--- config.mk ---
export PLATFORM = ihp-sg13g2
export DESIGN_NAME = bram_arbiter
export DESIGN_NICKNAME = d
export VERILOG_FILES = /design/src/rtl/mem_pkg.sv /design/src/rtl/rr_arb2.sv /design/src/rtl/bram_arbiter.sv
export SDC_FILE = /design/constraint.sdc
export NUM_CORES = 1
export LEC_CHECK = 0
export BUFFER_PORTS_ARGS = -buffer_cell sg13g2_buf_4
export CORE_MARGIN = 24
export CORE_UTILIZATION = 35
export CTS_CLUSTER_SIZE = 7
export DETAILED_ROUTE_END_ITERATION = 8
export HOLD_SLACK_MARGIN = 0.02
export PLACE_DENSITY_LB_ADDON = 0.08
export SYNTH_ARGS = -nofsm -noshare
export SYNTH_HDL_FRONTEND = slang
export SYNTH_HIERARCHICAL = 1
export SYNTH_SLANG_ARGS = --single-unit
--- constraint.sdc ---
create_clock -name clk -period 1.3 [get_ports clk]
set_clock_uncertainty 0.1 [all_clocks]
set_input_delay 0.195 -clock clk [delete_from_list [all_inputs] [get_ports clk]]
set_output_delay 0.195 -clock clk [all_outputs]
set_load 0.02 [all_outputs]
--- src/rtl/mem_pkg.sv ---
// Shared memory-interface constants and the grant encoding used by the BRAM arbiter.
package mem_pkg;

    localparam int unsigned MEM_SIZE    = 512 * 424;
    localparam int unsigned MEM_LOGSIZE = 18;
    localparam int unsigned MEM_BITS    = 1;

    typedef enum logic [1:0] {
        GNT_NONE = 2'b00,
        GNT_WR   = 2'b01,
        GNT_RD   = 2'b10
    } gnt_e;

endpackage

--- src/rtl/rr_arb2.sv ---
// Two-input round-robin arbiter between a writer and a reader.
// The priority bit only moves on contention cycles; reset favours the writer.
module rr_arb2
    import mem_pkg::*;
(
    input  logic       clk,
    input  logic       reset,
    input  logic       wr_req,
    input  logic       rd_req,
    output logic [1:0] gnt
);

    logic prio_wr_q;
    logic prio_wr_d;
    gnt_e gnt_sel;

    always_comb begin
        gnt_sel   = GNT_NONE;
        prio_wr_d = prio_wr_q;
        if (!reset) begin
            if (wr_req && rd_req) begin
                // The loser of this contention wins the next one.
                gnt_sel   = prio_wr_q ? GNT_WR : GNT_RD;
                prio_wr_d = !prio_wr_q;
            end else if (wr_req) begin
                gnt_sel = GNT_WR;
            end else if (rd_req) begin
                gnt_sel = GNT_RD;
            end
        end
    end

    assign gnt = gnt_sel;

    always_ff @(posedge clk) begin
        if (reset) begin
            prio_wr_q <= 1'b1;
        end else begin
            prio_wr_q <= prio_wr_d;
        end
    end

endmodule

--- src/rtl/bram_arbiter.sv ---
// Shares one single-port block RAM (1-cycle read latency) between a writer and a reader,
// tracks read-data validity and counts completed frames (writes to the last address).
module bram_arbiter
    import mem_pkg::*;
#(
    parameter int unsigned SIZE    = MEM_SIZE,
    parameter int unsigned LOGSIZE = MEM_LOGSIZE,
    parameter int unsigned BITS    = MEM_BITS
) (
    input  logic               clk,
    input  logic               reset,
    input  logic               wr_req,
    input  logic [LOGSIZE-1:0] wr_addr,
    input  logic [BITS-1:0]    wr_data,
    output logic               wr_ack,
    input  logic               rd_req,
    input  logic [LOGSIZE-1:0] rd_addr,
    output logic               rd_ack,
    output logic               rd_valid,
    output logic [BITS-1:0]    rd_data,
    output logic [LOGSIZE-1:0] mem_addr,
    output logic [BITS-1:0]    mem_din,
    output logic               mem_we,
    input  logic [BITS-1:0]    mem_dout,
    output logic               frame_done,
    output logic [7:0]         frame_count
);

    // One extra bit so SIZE itself is representable when SIZE == 2**LOGSIZE.
    localparam logic [LOGSIZE:0]   SIZE_W    = (LOGSIZE + 1)'(SIZE);
    localparam logic [LOGSIZE-1:0] LAST_ADDR = LOGSIZE'(SIZE - 1);

    logic [1:0] gnt;
    logic       wr_in_range;

    logic       rd_valid_q, rd_valid_d;
    logic       frame_done_q, frame_done_d;
    logic [7:0] frame_count_q, frame_count_d;

    rr_arb2 u_rr_arb2 (
        .clk    (clk),
        .reset  (reset),
        .wr_req (wr_req),
        .rd_req (rd_req),
        .gnt    (gnt)
    );

    always_comb begin
        wr_ack        = (gnt == GNT_WR);
        rd_ack        = (gnt == GNT_RD);
        wr_in_range   = ({1'b0, wr_addr} < SIZE_W);
        mem_addr      = wr_ack ? wr_addr : rd_addr;
        mem_din       = wr_data;
        mem_we        = wr_ack && wr_in_range;
        rd_valid_d    = rd_ack;
        frame_done_d  = wr_ack && (wr_addr == LAST_ADDR);
        frame_count_d = frame_done_d ? frame_count_q + 8'd1 : frame_count_q;
    end

    always_ff @(posedge clk) begin
        if (reset) begin
            rd_valid_q    <= 1'b0;
            frame_done_q  <= 1'b0;
            frame_count_q <= '0;
        end else begin
            rd_valid_q    <= rd_valid_d;
            frame_done_q  <= frame_done_d;
            frame_count_q <= frame_count_d;
        end
    end

    assign rd_valid    = rd_valid_q;
    assign rd_data     = mem_dout;
    assign frame_done  = frame_done_q;
    assign frame_count = frame_count_q;

endmodule

# After elaboration in Yosys (flattened, before gate mapping)
# Cells that the tools add are included.
# Widths: inputs -> output; s select.
# totals
regBits	11
input_bits	42
out_inout_bits	33
elab_cells	19
# op_classes
addsub	1
n_lt_le_gt_ge	1
n_eq_ne	3
n_mux	6
reduce_logical	4
# ops
cell	count
$eq 18x18->1 const B	1
$lt 18x18->1 const B	1
$mux 18	1
$mux 2	5
$add 8x1->8 const B	1
$logic_and 1x1->1	3
$eq 2x1->1 const B	1
$eq 2x2->1 const B	1
$logic_not 1->1	1

# Longest topological paths before layout
# Gate-level depths: netlist of the first run.
# logic_depth
depth_word	6
ltp_mapped	7
mapped_depth_nobuf	6

# By module
# Netlist of the first run, hierarchy kept.
# by_module_without_submodules
mod	n_inst	cells_per_inst	area_per_inst_um2	seq_area_each_um2
bram_arbiter	1	100	1549.5	489.9
rr_arb2	1	10	132.5	49.0

# Least setup slack after synthesis of the first run
# No wires, ideal clock.
# synth_path
path_kind	input-to-reg
start	input port reset
end	register frame_count_q[2], in the netlist frame_count[2]
setup_ps	122
t_arrival_ps	1004
required_ps	1078
setup_slack_ps	74
path_stages	7
path_buffers	1
path_cell_list	nand2b_1 a21oi_1 nand2b_1 or2_1 buf_2 nor4_1 mux2_1
# synth_via
elab_chain_cells	3
# synth_lines
element	line_no	source
from (decl)	bram_arbiter.sv:11	input logic reset,
$mux 2	rr_arb2.sv:20	if (!reset) begin
net gnt[0]	bram_arbiter.sv:33	logic [1:0] gnt;
$eq 2x1->1	bram_arbiter.sv:49	wr_ack = (gnt == GNT_WR);
$logic_and 1x1->1	bram_arbiter.sv:56	frame_done_d = wr_ack && (wr_addr == LAST_ADDR);
to (signal assigned)	bram_arbiter.sv:68	frame_count_q <= frame_count_d;
to (decl)	bram_arbiter.sv:38	logic [7:0] frame_count_q, frame_count_d;
# The timed path passes the listed nets, and every way through them passes these cells.
# A chain may end at the register's enable or synchronous reset.

# Worst setup path in the final report of the first run
# layout_path
start	register u_rr_arb2.prio_wr_q
end	output port mem_addr[4]
# layout_via
elab_chain_cells	5
# layout_lines
element	line_no	source
from (decl)	rr_arb2.sv:13	logic prio_wr_q;
from (signal assigned)	rr_arb2.sv:39	prio_wr_q <= prio_wr_d;
$mux 2	rr_arb2.sv:23	gnt_sel = prio_wr_q ? GNT_WR : GNT_RD;
$mux 2	rr_arb2.sv:21	if (wr_req && rd_req) begin
$mux 2	rr_arb2.sv:20	
net gnt[1]	bram_arbiter.sv:33	
$eq 2x1->1	bram_arbiter.sv:49	
$mux 18	bram_arbiter.sv:52	mem_addr = wr_ack ? wr_addr : rd_addr;
to (decl)	bram_arbiter.sv:21	output logic [LOGSIZE-1:0] mem_addr,
# The timed path passes the listed nets, and every way through them passes these cells.

==> results of run 1 <==
-- power by group through the flow --
stage	Clock (W)	Combinational, W	Sequential [W]
floorplan	0	0.000102	0.000464
global placement	0	0.000247	0.000464
detailed placement	0	0.000251	0.000464
CTS	0.000121	0.000297	0.000456
global route	0.000142	0.000340	0.000454
finish	0.000117	0.000324	0.000456
-- layout by cell type, fill, tap and decap left out --
master | Yosys | routed
sg13g2_buf_4 | 0 | 53
sg13g2_mux2_1 | 25 | 25
sg13g2_buf_8 | 0 | 22
sg13g2_buf_1 | 5 | 18
sg13g2_nor2b_1 | 11 | 11
sg13g2_tiehi | 2 | 11
sg13g2_dfrbpq_1 | 11 | 10
sg13g2_nor2_1 | 9 | 9
sg13g2_nand4_1 | 7 | 7
sg13g2_nor4_2 | 0 | 7
sg13g2_buf_2 | 3 | 6
sg13g2_inv_1 | 3 | 3
sg13g2_nand2b_1 | 4 | 3
sg13g2_a21oi_2 | 0 | 3
sg13g2_nand3_1 | 3 | 3
sg13g2_nand2_1 | 3 | 3
sg13g2_and4_1 | 2 | 2
sg13g2_a21o_1 | 2 | 2
sg13g2_nand2b_2 | 0 | 1
sg13g2_mux2_2 | 1 | 1
sg13g2_and2_2 | 1 | 1
sg13g2_o21ai_1 | 1 | 1
sg13g2_and3_1 | 1 | 1
sg13g2_and2_1 | 1 | 1
sg13g2_or2_2 | 0 | 1
sg13g2_nor2_2 | 1 | 1
sg13g2_nor3_2 | 0 | 1
sg13g2_or2_1 | 2 | 1
sg13g2_nor4_1 | 8 | 1
sg13g2_inv_2 | 0 | 1
sg13g2_dfrbpq_2 | 0 | 1
-- routing by layer --
layer	global-route usage, %	vias to the layer above	wire length [µm]
Metal5	0	-	6
Metal4	0	2	42
Metal3	11.02	18	3222
Metal2	12.49	483	2704
Metal1	-	595	-
-- Yosys cell counts, drive strengths merged --
cell type and n:
buf 8, or2 2, inv 3, nor2b 11, and4 2, nand2b 4
and2 2, and3 1, nand3 3, nor4 8, mux2 26, dfrbpq 11
tiehi 2, nand2 3, a21o 2, a21oi 3, nor2 10, nor3 1
o21ai 1, nand4 7
-- worst register-to-register path: stages (launching register included) --
cell and delay [ns]:
sg13g2_dfrbpq_2 0.22, sg13g2_a21oi_2 0.07, sg13g2_nand2b_2 0.14, sg13g2_buf_1 0.09, sg13g2_or2_2 0.19, sg13g2_buf_1 0.10, sg13g2_nor4_2 0.11, sg13g2_mux2_1 0.19
-- per-stage QoR --
step | setup TNS (ns) | setup WS [ns] | total power, W | util (%)
after floorplan | 0 | 0.07387 | 0.0005658 | -
after global placement | -0.1776 | -0.03490 | 0.0007104 | 64.05
after detailed placement | -0.5397 | -0.06369 | 0.0007149 | 64.05
after CTS | -0.2201 | -0.02544 | 0.0008741 | 69.40
after global routing | -2.047 | -0.1049 | 0.0009369 | 73.69
final | -0.06177 | -0.01359 | 0.0008968 | 73.69
-- area by class of cell --
cell class              count  area (µm²)  area share (%)
repair buffers             96        1446           44.18
inverters                   3       18.14          0.5543
flip-flops and latches     11       540.7           16.52
multi-input cells          86        1156           35.31
tie cells                  11       79.83           2.439
clock inverters             1       5.443          0.1663
clock buffers               3       27.22          0.8315
-- path summary, 6_finish.rpt --
kind                    end  cells after the start  slack, ns                 from
max             mem_addr[4]                      6      -0.01  u_rr_arb2/prio_wr_q
min              frame_done                      3       0.15          wr_addr[10]
max reg2reg  frame_count[2]                      7          0  u_rr_arb2/prio_wr_q
min reg2reg  frame_count[7]                      2       0.30       frame_count[7]
-- what timing repair did --
item | 4_1_cts | 5_1_grt
setup endpoints to repair | 19 | 29
setup buffers | 6 | 2
resized for setup | 23 | 20
cloned | 0 | 0
pin swaps | 0 | 3
hold endpoints to repair | 0 | 0
-- sequential cells by signal, summed over array words and instances (netlist names) --
| register | cells |
|---|---|
| u_rr_arb2/prio_wr_q | 1 |
| rd_valid | 1 |
| frame_count | 8 |
| frame_done | 1 |
-- cells by family (layout without fill, tap and decap cells) --
| family | after synthesis | in the layout |
|---|---|---|
| other | 2 | 11 |
| AO/OA/AOI/OAI | 6 | 6 |
| multiplexers | 26 | 26 |
| flip-flops | 11 | 11 |
| AND/OR/NAND/NOR | 54 | 54 |
| buffers and inverters | 11 | 103 |
==> results.md, run 1 <==
- The number of buffers and inverters on the critical path is 3.
- The cell taking the most area after synthesis is sg13g2_dfrbpq_1.
- The number of input and output port buffers inserted is 70.
- The final cycle utilization of the critical path is 101.0%.
- The multiplexer area fraction after synthesis is 28.16%.
- STA classifies the critical path startpoint as a flip-flop.
- The CTS sink count is 11.
- The number of synthesis warnings is 4.
- Setup repair after global routing could not meet its margin everywhere.
- The total instance count after detailed placement is 199.
- The finished cells cover 3273 µm².
- By area, the combinational part of the netlist is dominated by simple AND/OR/NAND/NOR gates.
- The checks that failed: negative setup slack.
- Summed over its instances, the top area cell type makes up 32.04% of the synthesized netlist area.
- By area the synthesized netlist is led by sg13g2_dfrbpq_1 (32%), sg13g2_mux2_1 (27%), sg13g2_nor2b_1 (5.9%).
- The floorplan step defined a die boundary enclosing 13760 µm².
- The final count of hold timing violations is 0.
- The ratio of routed vias to standard cells is 5.204.
- The clock root buffer is sg13g2_buf_2.
- In this run the power density over the cells is 274.0 nW/µm².
- Synthesis instantiated 24 different standard cells from the library.
- The area fraction in compound gates after synthesis is 3.668%.
- The number of fill cells is 188.
- TritonCTS built the clock tree.
- The switching share of total power is 21.12%.
- The sequential group share of total power is 50.9%.
- The latest clock arrival within the worst-skew pair is 0.16 ns.
- For this run, the top clock speed supported by timing is 761.3 MHz.
- Routability-driven placement finished with a final weighted congestion of 0.6089.
- The worst endpoint data arrival time is 1.02 ns.
- Of the total power, combinational logic draws 36.1%.
- Counting I/O delays and the setup requirement, the final critical path takes 1.314 ns.
- Setup violations remaining at the end of the flow were counted as 9.
- The first global-routing pass estimated 8712 µm of wire.
- After detailed routing, the number of remaining DRC violations is 0.
- The number of well taps is 0.
- STA classifies the critical path endpoint as a primary output.
- The average instance area after synthesis is 15.29 µm².
- Detailed placement finished with a half-perimeter wire length of 4896 µm.
- The number of antenna violations at the first check in global routing was 0.
- The worst hold-check path type is in -> reg.
- The total net switching power is 0.0001894 W.
- Summing the areas of all and, or, nand and nor instances in the mapped netlist gives 30.53% of the synthesized area.
- The hold-fix buffer count after cts is 0.
- Entering global routing, the biggest net connects 9 pins.
- The post-synthesis cell count is 110.
- The synthesized netlist devotes 0% of its cell area to XOR and XNOR gates.
- For this run, the post-layout net count is 254.
- The non-filler instance count after layout is 211.
- The internal cell power is 0.0007073 W.
- The area overhead of the layout relative to synthesis is 94.61%.
- Once routing completed, OpenROAD measured the worst setup slack at -0.01359 ns.
- The core box area is 4442 µm².
- In this run, CTS created clock tree buffers numbering 3.
- The total overflow left after global routing is 0.
- The leakage power total is 110.8 nW.
- Traced cell by cell, the critical path runs through a21oi_2 > nand2b_2 > buf_2 > buf_8 > mux2_1 > buf_8.
- The number of placement rows is 17.
- The summed instance area of the synthesized netlist is 1682 µm².
- The effective utilization at floorplan is 37.87%.
- At the pin with the least slew margin, the transition time is 0.2038 ns.
- The max-fanout violation count came to 0.
- The worst-case vdd ir drop is 923.6 µV.
- Once detail routing completed, the nets flagged for antenna violations numbered 0.
- The top fanout value on the critical path is 5.
- The flow ran to the end, but the final reports show violations.
- The detailed router finished its first iteration with 57 violations.
- The die is 117.3 µm tall.
- The global-route usage over all layers is 5.853%.
- In this design, the stage delay of the slowest critical-path cell is 0.22 ns.
- After synthesis the netlist holds a flip-flop and latch count of 11.
- The clock passes through at most 2 buffers.
- The number of violations of the max-capacitance limit is 0.
- Clock-pin slew was measured on the worst setup and hold paths at 0.06 ns.
- The die width is 117.3 µm.
- The data required time of the worst path is 1.00 ns.
- The hold slack is 0.1523 ns.
- Measured against its own limit, the worst slew margin works out to 91.87%.
- The clock network burns 13.0% of the power.
- The via count of the routed design is 1098.
- The number of global-route vias before repair was 1203.
- The sequential cell area fraction in the yosys report is 32.04%.
- The antenna diode count is 0.
- The number of max-slew violations in the final report was 0.
- The most frequent cell on the critical path is sg13g2_buf_8.
- The iteration count of the initial detailed-routing pass is 4.
- After detailed routing, the average wire length per cell comes to 28.32 µm.
- The boundary pin count is 75.
- Cells with a size suffix above 1 make up 46.92% of the layout.
- In this design, the largest share of critical-path delay is due to buffers and inverters.
- The slowest stage of the critical path is the sg13g2_dfrbpq_2 cell.
- The H-tree depth is 1.
- The final routed wirelength across all metal layers is 5976 µm.
- In this run the cell area measured after placement is 2845 µm².
- The classification of the worst setup path is reg -> out.
(Power assumes the default switching activity.)
==> run 2, diff against run 1 <==
==> constraint.sdc (replaced) <==
create_clock -name clk -period 1.4 [get_ports clk]
set_clock_uncertainty 0.1 [all_clocks]
set_input_delay 0.21 -clock clk [delete_from_list [all_inputs] [get_ports clk]]
set_output_delay 0.21 -clock clk [all_outputs]
set_load 0.02 [all_outputs]
==> results.md, run 2 (same netlist as run 1, synthesis figures left out) <==
- Across all register-to-register paths, the minimum setup slack is 0.08 ns.
- After the first detailed-routing iteration, the DRC count stood at 42.
- The worst setup path is launched from a flip-flop.
- The maximum number of pins on one net before global-route repair is 9.
- Counting stages on the worst path, the most repeated cell is sg13g2_buf_4.
- Summed over all layers, the global routing overflow is 0.
- Setup total negative slack on the finished layout was measured at 0 ns.
- Leaving out fill and tap cells, the most frequent cells in the layout are sg13g2_buf_4 (68), sg13g2_mux2_1 (25), sg13g2_nor2b_1 (11), sg13g2_tiehi (11).
- The CTS sink count is 11.
- The final routed wirelength across all metal layers is 5491 µm.
- The die is 117.3 µm tall.
- During I/O placement, the number of pins put on the boundary was 75.
- The Metal3 wire length is 3187 µm.
- The final cycle utilization of the critical path is 96.40%.
- The switching share of total power is 21.14%.
- The number of nets with antenna violations after routing is 0.
- The number of global-route vias before repair is 1139.
- Using the TritonRoute via totals, the vias-per-cell ratio works out to 5.080.
- The classification of the worst setup path is reg -> out.
- The power density relative to cell area is 266.8 nW/µm².
- The TritonCTS clock tree is done.
- The power share of the combinational group is 32.1%.
- The multi-input combinational cell area is 1076 µm².
- The effective utilization at floorplan is 37.87%.
- Cells fill 66.34% of the core in the end.
- The flow ran to the end, and the final reports show no timing, DRC or antenna violations.
- Per report_power, the sequential group accounts for 53.9% of the total.
- The number of placement rows is 17.
- For this design the static power due to leakage is 119.9 nW.
- The cell area after layout is 2947 µm².
- Setup repair after global routing could not meet its margin everywhere.
- Clock tree synthesis inserted a total of 3 buffers.
- Across the whole layout, storage elements account for 540.7 µm².
- The max-slew headroom at the worst pin is 92.02%.
- The worst-case vdd ir drop is 816.4 µV.
- The core box area is 4442 µm².
- The clock reaches the later pin of the worst-skew pair after 0.17 ns.
- The routed layout has 1011 vias.
- The routed length on Metal2 is 2281 µm.
- The first global-routing pass estimated 7876 µm of wire.
- The overall die area is 13760 µm².
- For this run, design rule violations remaining after detail routing come to 0.
- The number of buffers and inverters on the critical path is 4.
- CTS placed an instance of sg13g2_buf_2 at the clock tree root.
- The number of antenna violations at the first check in global routing is 0.
- The detailed placement HPWL is 4711 µm.
- The worst hold-check path type is in -> reg.
- The worst path in the final design needs a cycle of 1.350 ns, including I/O delays and setup.
- The filler cells instantiated in the layout total 227.
- Summed over all nets, the switching power comes to 0.0001662 W.
- The data required time of the worst path is 1.09 ns.
- The number of max-slew violations in the final report is 0.
- The area overhead of the layout relative to synthesis is 75.19%.
- The highest achievable clock rate is 741.0 MHz.
- After detailed routing, the average wire length per cell comes to 27.59 µm.
- For this design, the slowest cell found on the critical path is sg13g2_dfrbpq_2.
- The die is 117.3 µm wide.
- The largest stage delay on the critical path is 0.22 ns.
- The design received a total of 0 well taps at floorplan.
- Leaving out fill and tap cells, the most frequent cell in the layout is sg13g2_buf_4.
- Setup violations remaining at the end of the flow were counted as 0.
- The max-fanout violation count is 0.
- STA puts the critical path data arrival time at 1.04 ns.
- For this design, the CTS-stage hold fixing added 0 buffers.
- The cell family contributing the most delay on the critical path is buffers and inverters.
- The routed design uses 22 µm of Metal4 wire.
- The top fanout value on the critical path is 5.
- The final count of hold timing violations came to 0.
- Summing all placed instances gives a cell area of 2781 µm².
- Internal power comes to 0.0006198 W.
- The net count of the finished layout is 242.
- The placer's final routability congestion estimate is 0.5925.
- The iteration count of the initial detailed-routing pass is 3.
- The endpoint class of the critical path is a primary output.
- The critical path goes through inv_1 > a21oi_2 > nand2b_2 > buf_8 > buf_4 > mux2_1 > buf_4.
- The number of flip-flops under the largest register name is 8.
- The fraction of layout instances using a drive strength above 1 is 42.71%.
- The worst-case clock buffer depth is 2.
- Input and output buffers added on the ports amount to 70.
- After clock tree synthesis, the clock-pin slew on the worst setup and hold paths is 0.06 ns.
- The global-route usage over all layers is 5.369%.
- Per report_power, the clock group accounts for 14.0% of the total.
- The H-tree depth is 1.
- Max-cap violations in this run came to 0.
- At the pin with the least slew margin, the transition time is 0.2000 ns.
- The repair_antennas step left the layout with diodes totalling 0.
[run 2: final timing paths]
kind / from / cells past startpoint / to
setup reg to reg: u_rr_arb2/prio_wr_q / 7 / frame_count[4]
hold / removal: reset / 2 / rd_valid
setup / recovery: u_rr_arb2/prio_wr_q / 7 / mem_addr[0]
hold reg to reg: frame_count[7] / 2 / frame_count[7]
[run 2: through the flow]
step	power (W)	hold WS (ns)	worst slack [ns]	cells
5_1_grt	0.0008223	0.05178	-0.03496	199
4_1_cts	0.0007761	0.06297	0.01148	197
3_5_place_dp	0.0006611	0.2546	0.01184	190
2_1_floorplan	0.0005254	0.2074	0.1589	119
3_3_place_gp	0.0006569	0.2502	0.03168	190
6_report	0.0007861	0.06999	0.05038	199
[run 2: power by group through the flow]
stage / logic, W / clock network (W) / registers, W
after global placement: 0.000226 / 0 / 0.000431
after detailed placement: 0.000230 / 0 / 0.000431
after floorplan: 0.0000945 / 0 / 0.000431
after CTS: 0.000237 / 0.000116 / 0.000423
final: 0.000252 / 0.000110 / 0.000424
after global routing: 0.000269 / 0.000132 / 0.000422
[run 2: layout make-up]
class                   count  share of cell area (%)
clock buffers               3                  0.9236
clock inverters             1                  0.1847
inverters                   3                  0.5542
multi-input cells          86                   36.51
flip-flops and latches     11                   18.35
tie cells                  11                   2.709
repair buffers             84                   40.76
[run 2: layer usage]
metal / vias up / share of wire, % / track usage [%]
Metal1: 568 / - / -
Metal2: 439 / 42 / 10.47
Metal3: 4 / 58 / 10.86
Metal4: 0 / 0.40 / 0
Metal5: - / 0 / 0
[run 2: what timing repair did]
item,4_1_cts,5_1_grt
resized for setup,3,9
pin swaps,0,1
setup endpoints to repair,12,23
setup buffers,3,2
==> run 3, diff against run 2 <==
--- a/config.mk
+++ b/config.mk
@@ -5,8 +5,9 @@
 export SDC_FILE = /design/constraint.sdc
 export NUM_CORES = 1
 export LEC_CHECK = 0
+export ABC_AREA = 1
 export BUFFER_PORTS_ARGS = -buffer_cell sg13g2_buf_4
-export CORE_MARGIN = 24
+export CORE_MARGIN = 20
 export CORE_UTILIZATION = 35
 export CTS_CLUSTER_SIZE = 7
 export DETAILED_ROUTE_END_ITERATION = 8
==> results.md, run 3 <==
- The clock passes through at most 2 buffers.
- In this run the vertical extent of the chip is 106.5 µm.
- In this run the critical register-to-register path is launched from u_rr_arb2/prio_wr_q.
- Compared with the post-synthesis result, the final layout area differs by 77.93%.
- The number of antenna violations at the first check in global routing is 0.
- The library cell with the highest instance count after synthesis is sg13g2_nand2_1.
- The boundary pin count is 75.
- The slack of the critical path is 0.05191 ns.
- The TritonCTS buffer count is 3.
- The repair_antennas step left the layout with diodes totalling 0.
- The run finished with clean final reports.
- The multi-input combinational cell area is 880.0 µm².
- The effective utilization at floorplan is 38.59%.
- For this floorplan the total number of well-tap instances is 0.
- The final count of hold timing violations is 0.
- The signal on the critical path passes through inv_2 > a21oi_2 > nand2_2 > buf_8 > buf_2 > mux2_1 > buf_4.
- After Yosys synthesis, and, or, nand and nor cells account for 33.45% of the synthesized area.
- The number of max-slew violations in the final report is 0.
- The number of fill cells is 227.
- In this run the clock root is driven by a sg13g2_buf_2.
- The maximum number of pins on one net before global-route repair is 9.
- The H-tree depth is 1.
- The main combinational cell family by area after synthesis is simple AND/OR/NAND/NOR gates.
- The end point of the worst hold path is u_rr_arb2/prio_wr_q.
- The highest achievable clock rate is 741.8 MHz.
- The worst hold-check path type is in -> reg.
- Setup violations remaining at the end of the flow were counted as 0.
- The floorplan has 16 rows.
- For the worst setup path, the data arrival time is 1.04 ns.
- The area fraction in compound gates after synthesis is 8.451%.
- The most common cell after layout, fill and taps aside is sg13g2_buf_4.
- The number of nets with antenna violations after routing is 0.
- The reg2reg setup slack is 0.07 ns.
- The hold slack is 0.1486 ns.
- The number of design rule violations left after detail routing is 0.
- From left edge to right edge, the die measures 106.5 µm.
- In the final layout, flip-flops and latches occupy 540.7 µm².
- In the final routing, the length of wire on Metal2 measures 3096 µm.
- The synthesized design spends more area on one cell type than any other, namely sg13g2_dfrbpq_1.
- For this run, the detailed router's first-pass iteration total came to 4.
- The number of cells on the worst reg-to-reg path is 9.
- Global routing consumed, over all layers together, 6.438% of the routing resources.
- Once layout is complete, the utilization of the core stands at 68.66%.
- The CTS sink count is 11.
- In the post-synthesis netlist, the biggest area contributors are sg13g2_dfrbpq_1 (35%), sg13g2_mux2_1 (14%), sg13g2_nand2_1 (8.9%).
- The congestion estimate from routability-driven global placement came to 0.5102.
- The top fanout value on the critical path is 8.
- The worst setup slack before clock tree synthesis is -0.04225 ns.
- The final cycle utilization of the critical path is 96.29%.
- The average instance in the mapped netlist occupies 13.33 µm².
- The final layout contains routed wiring with a total length of 5091 µm.
- Among all flip-flop cells after synthesis, the most frequent one is sg13g2_dfrbpq_1.
- The latest clock arrival within the worst-skew pair is 0.17 ns.
- Wire segments on Metal3 add up to 1912 µm in the final route.
- The detailed router finished its first iteration with 45 violations.
- For this design the ratio of total power to cell area is 280.1 nW/µm².
- The total overflow left after global routing is 0.
- For this design, the CTS-stage hold fixing added 0 buffers.
- Max-cap violations in this run came to 0.
- The worst setup path is launched from a flip-flop.
- The area share of the largest cell type after synthesis is 34.86%.
- The analysis attributes to cell leakage a power of 99.57 nW.
- In the synthesized netlist, the cells that appear most often are sg13g2_nand2_1 (19), sg13g2_nor2_1 (15), sg13g2_mux2_1 (12), sg13g2_dfrbpq_1 (11), sg13g2_inv_1 (10).
- The max-fanout violation count is 0.
- In this run the cell area of the synthesized design comes to 1546 µm².
- The number of global-route vias before repair is 1053.
- TritonCTS built the clock tree.
- The worst hold path was traced through 3 stages.
- The first-pass GRT wire length is 7588 µm.
- The average wire per cell in the routed design is 25.08 µm.
- After technology mapping, the gate count stands at 116.
- In the final layout, the share of cells above drive strength 1 is 47.78%.
- Port buffering added 70 buffers.
- VDD sags by at most 2858 µV.
- The classification of the worst setup path is reg -> out.
- The endpoint class of the critical path is a primary output.
- Total power for the finished layout comes to 0.0007703 W.
- The cell with the largest stage delay on the worst path is sg13g2_dfrbpq_2.
- The portion of synthesized area spent on multiplexers is 14.08%.
- Wire segments on Metal4 add up to 82 µm in the final route.
- In this run the most critical hold path is launched from reset.
- After synthesis, flip-flops and latches occupy 34.86% of the total area.
- The max-slew headroom at the worst pin is 91.59%.
- Using the TritonRoute via totals, the vias-per-cell ratio works out to 4.906.
- The data required time of the worst path is 1.09 ns.
- The worst flop-to-flop path endpoint is frame_count[2].
- The distinct cell type count after synthesis is 22.
- The library cells used most frequently in the layout, excluding fill and tap cells, are sg13g2_buf_4 (70), sg13g2_nand2_1 (19), sg13g2_nor2_1 (15).
- The register with the most flip-flops in the layout has 8 of them.
- The largest stage delay on the critical path is 0.22 ns.
- The detailed placement HPWL is 4447 µm.
- The Yosys step of the flow raised 4 warnings.
- The core box area is 4006 µm².
- The via count of the routed design is 996.
- At the pin with the least slew margin, the transition time is 0.2110 ns.
- The post-synthesis xor/xnor area fraction is 0%.
- After layout, the minimum clock period comes to 1.348 ns.
- The number of synthesized register bits is 11.
- At the end of the flow, the number of nets in the layout was 246.
- After clock tree synthesis, the clock-pin slew on the worst setup and hold paths is 0.07 ns.
- The floorplan step defined a die boundary enclosing 11330 µm².
run 3: cell count changes after synthesis, moves of 7 or more:
cell,previous run,this run
sg13g2_nor2b_1,11,2
sg13g2_nand2_1,3,19
sg13g2_nor4_1,8,0
sg13g2_o21ai_1,1,8
sg13g2_mux2_1,25,12
sg13g2_inv_1,3,10
run 3: layout make-up:
cell class	instances	area share (%)
repair buffers	79	41.16
inverters	13	3.100
tie cells	11	2.902
clock buffers	3	0.9894
multi-input cells	85	31.99
flip-flops and latches	11	19.66
clock inverters	1	0.1979
run 3: worst max-delay path by stage:
stage / start / to / cells past startpoint
floorplan: reset / frame_count[7] / 11
global route: u_rr_arb2/prio_wr_q / mem_addr[16] / 7
finish: u_rr_arb2/prio_wr_q / mem_addr[16] / 7
global placement: reset / mem_addr[15] / 11
detailed placement: reset / mem_addr[14] / 11
CTS: u_rr_arb2/prio_wr_q / mem_addr[16] / 7
run 3: timing repair:
action,in CTS,in global routing
pin swaps,0,1
setup endpoints to repair,16,18
gates cloned,0,0
setup buffers,0,2
gates resized for setup,6,5
run 3: cells by family (layout without fill, tap and decap cells):
| family | Yosys count | in the layout |
|---|---|---|
| compound gates | 14 | 14 |
| other cells | 2 | 11 |
| simple gates | 59 | 59 |
| flops | 11 | 11 |
| buf+inv | 18 | 96 |
| mux | 12 | 12 |
run 3: through the flow:
stage          setup TNS [ns]  cells  instance area (µm²)
6_report                    0    203                 2751
2_1_floorplan               0    125                 1611
3_5_place_dp         -0.08828    197                 2653
4_1_cts                     0    201                 2707
5_1_grt               -0.2485    203                 2751
3_3_place_gp                0    197                 2653
run 3: critical path, delay by kind of cell, from the launching register on:
kind / cells / cell delay, ns
buffers and inverters: 4 / 0.33
DFF: 1 / 0.22
muxes: 1 / 0.14
and+or+nand+nor: 1 / 0.09
AOI/OAI and AO/OA: 1 / 0.08
run 3: layer usage:
layer   share of wire (%)  global-route usage, %
Metal5                  0                      0
Metal4                1.6                0.04378
Metal3                 38                  8.555
Metal2                 61                  18.48
run 3: where the power goes:
group          total, W  internal, W  switching, W
clock network  0.000111    0.0000450     0.0000659
registers      0.000424     0.000423    0.00000159
logic          0.000235     0.000137     0.0000983
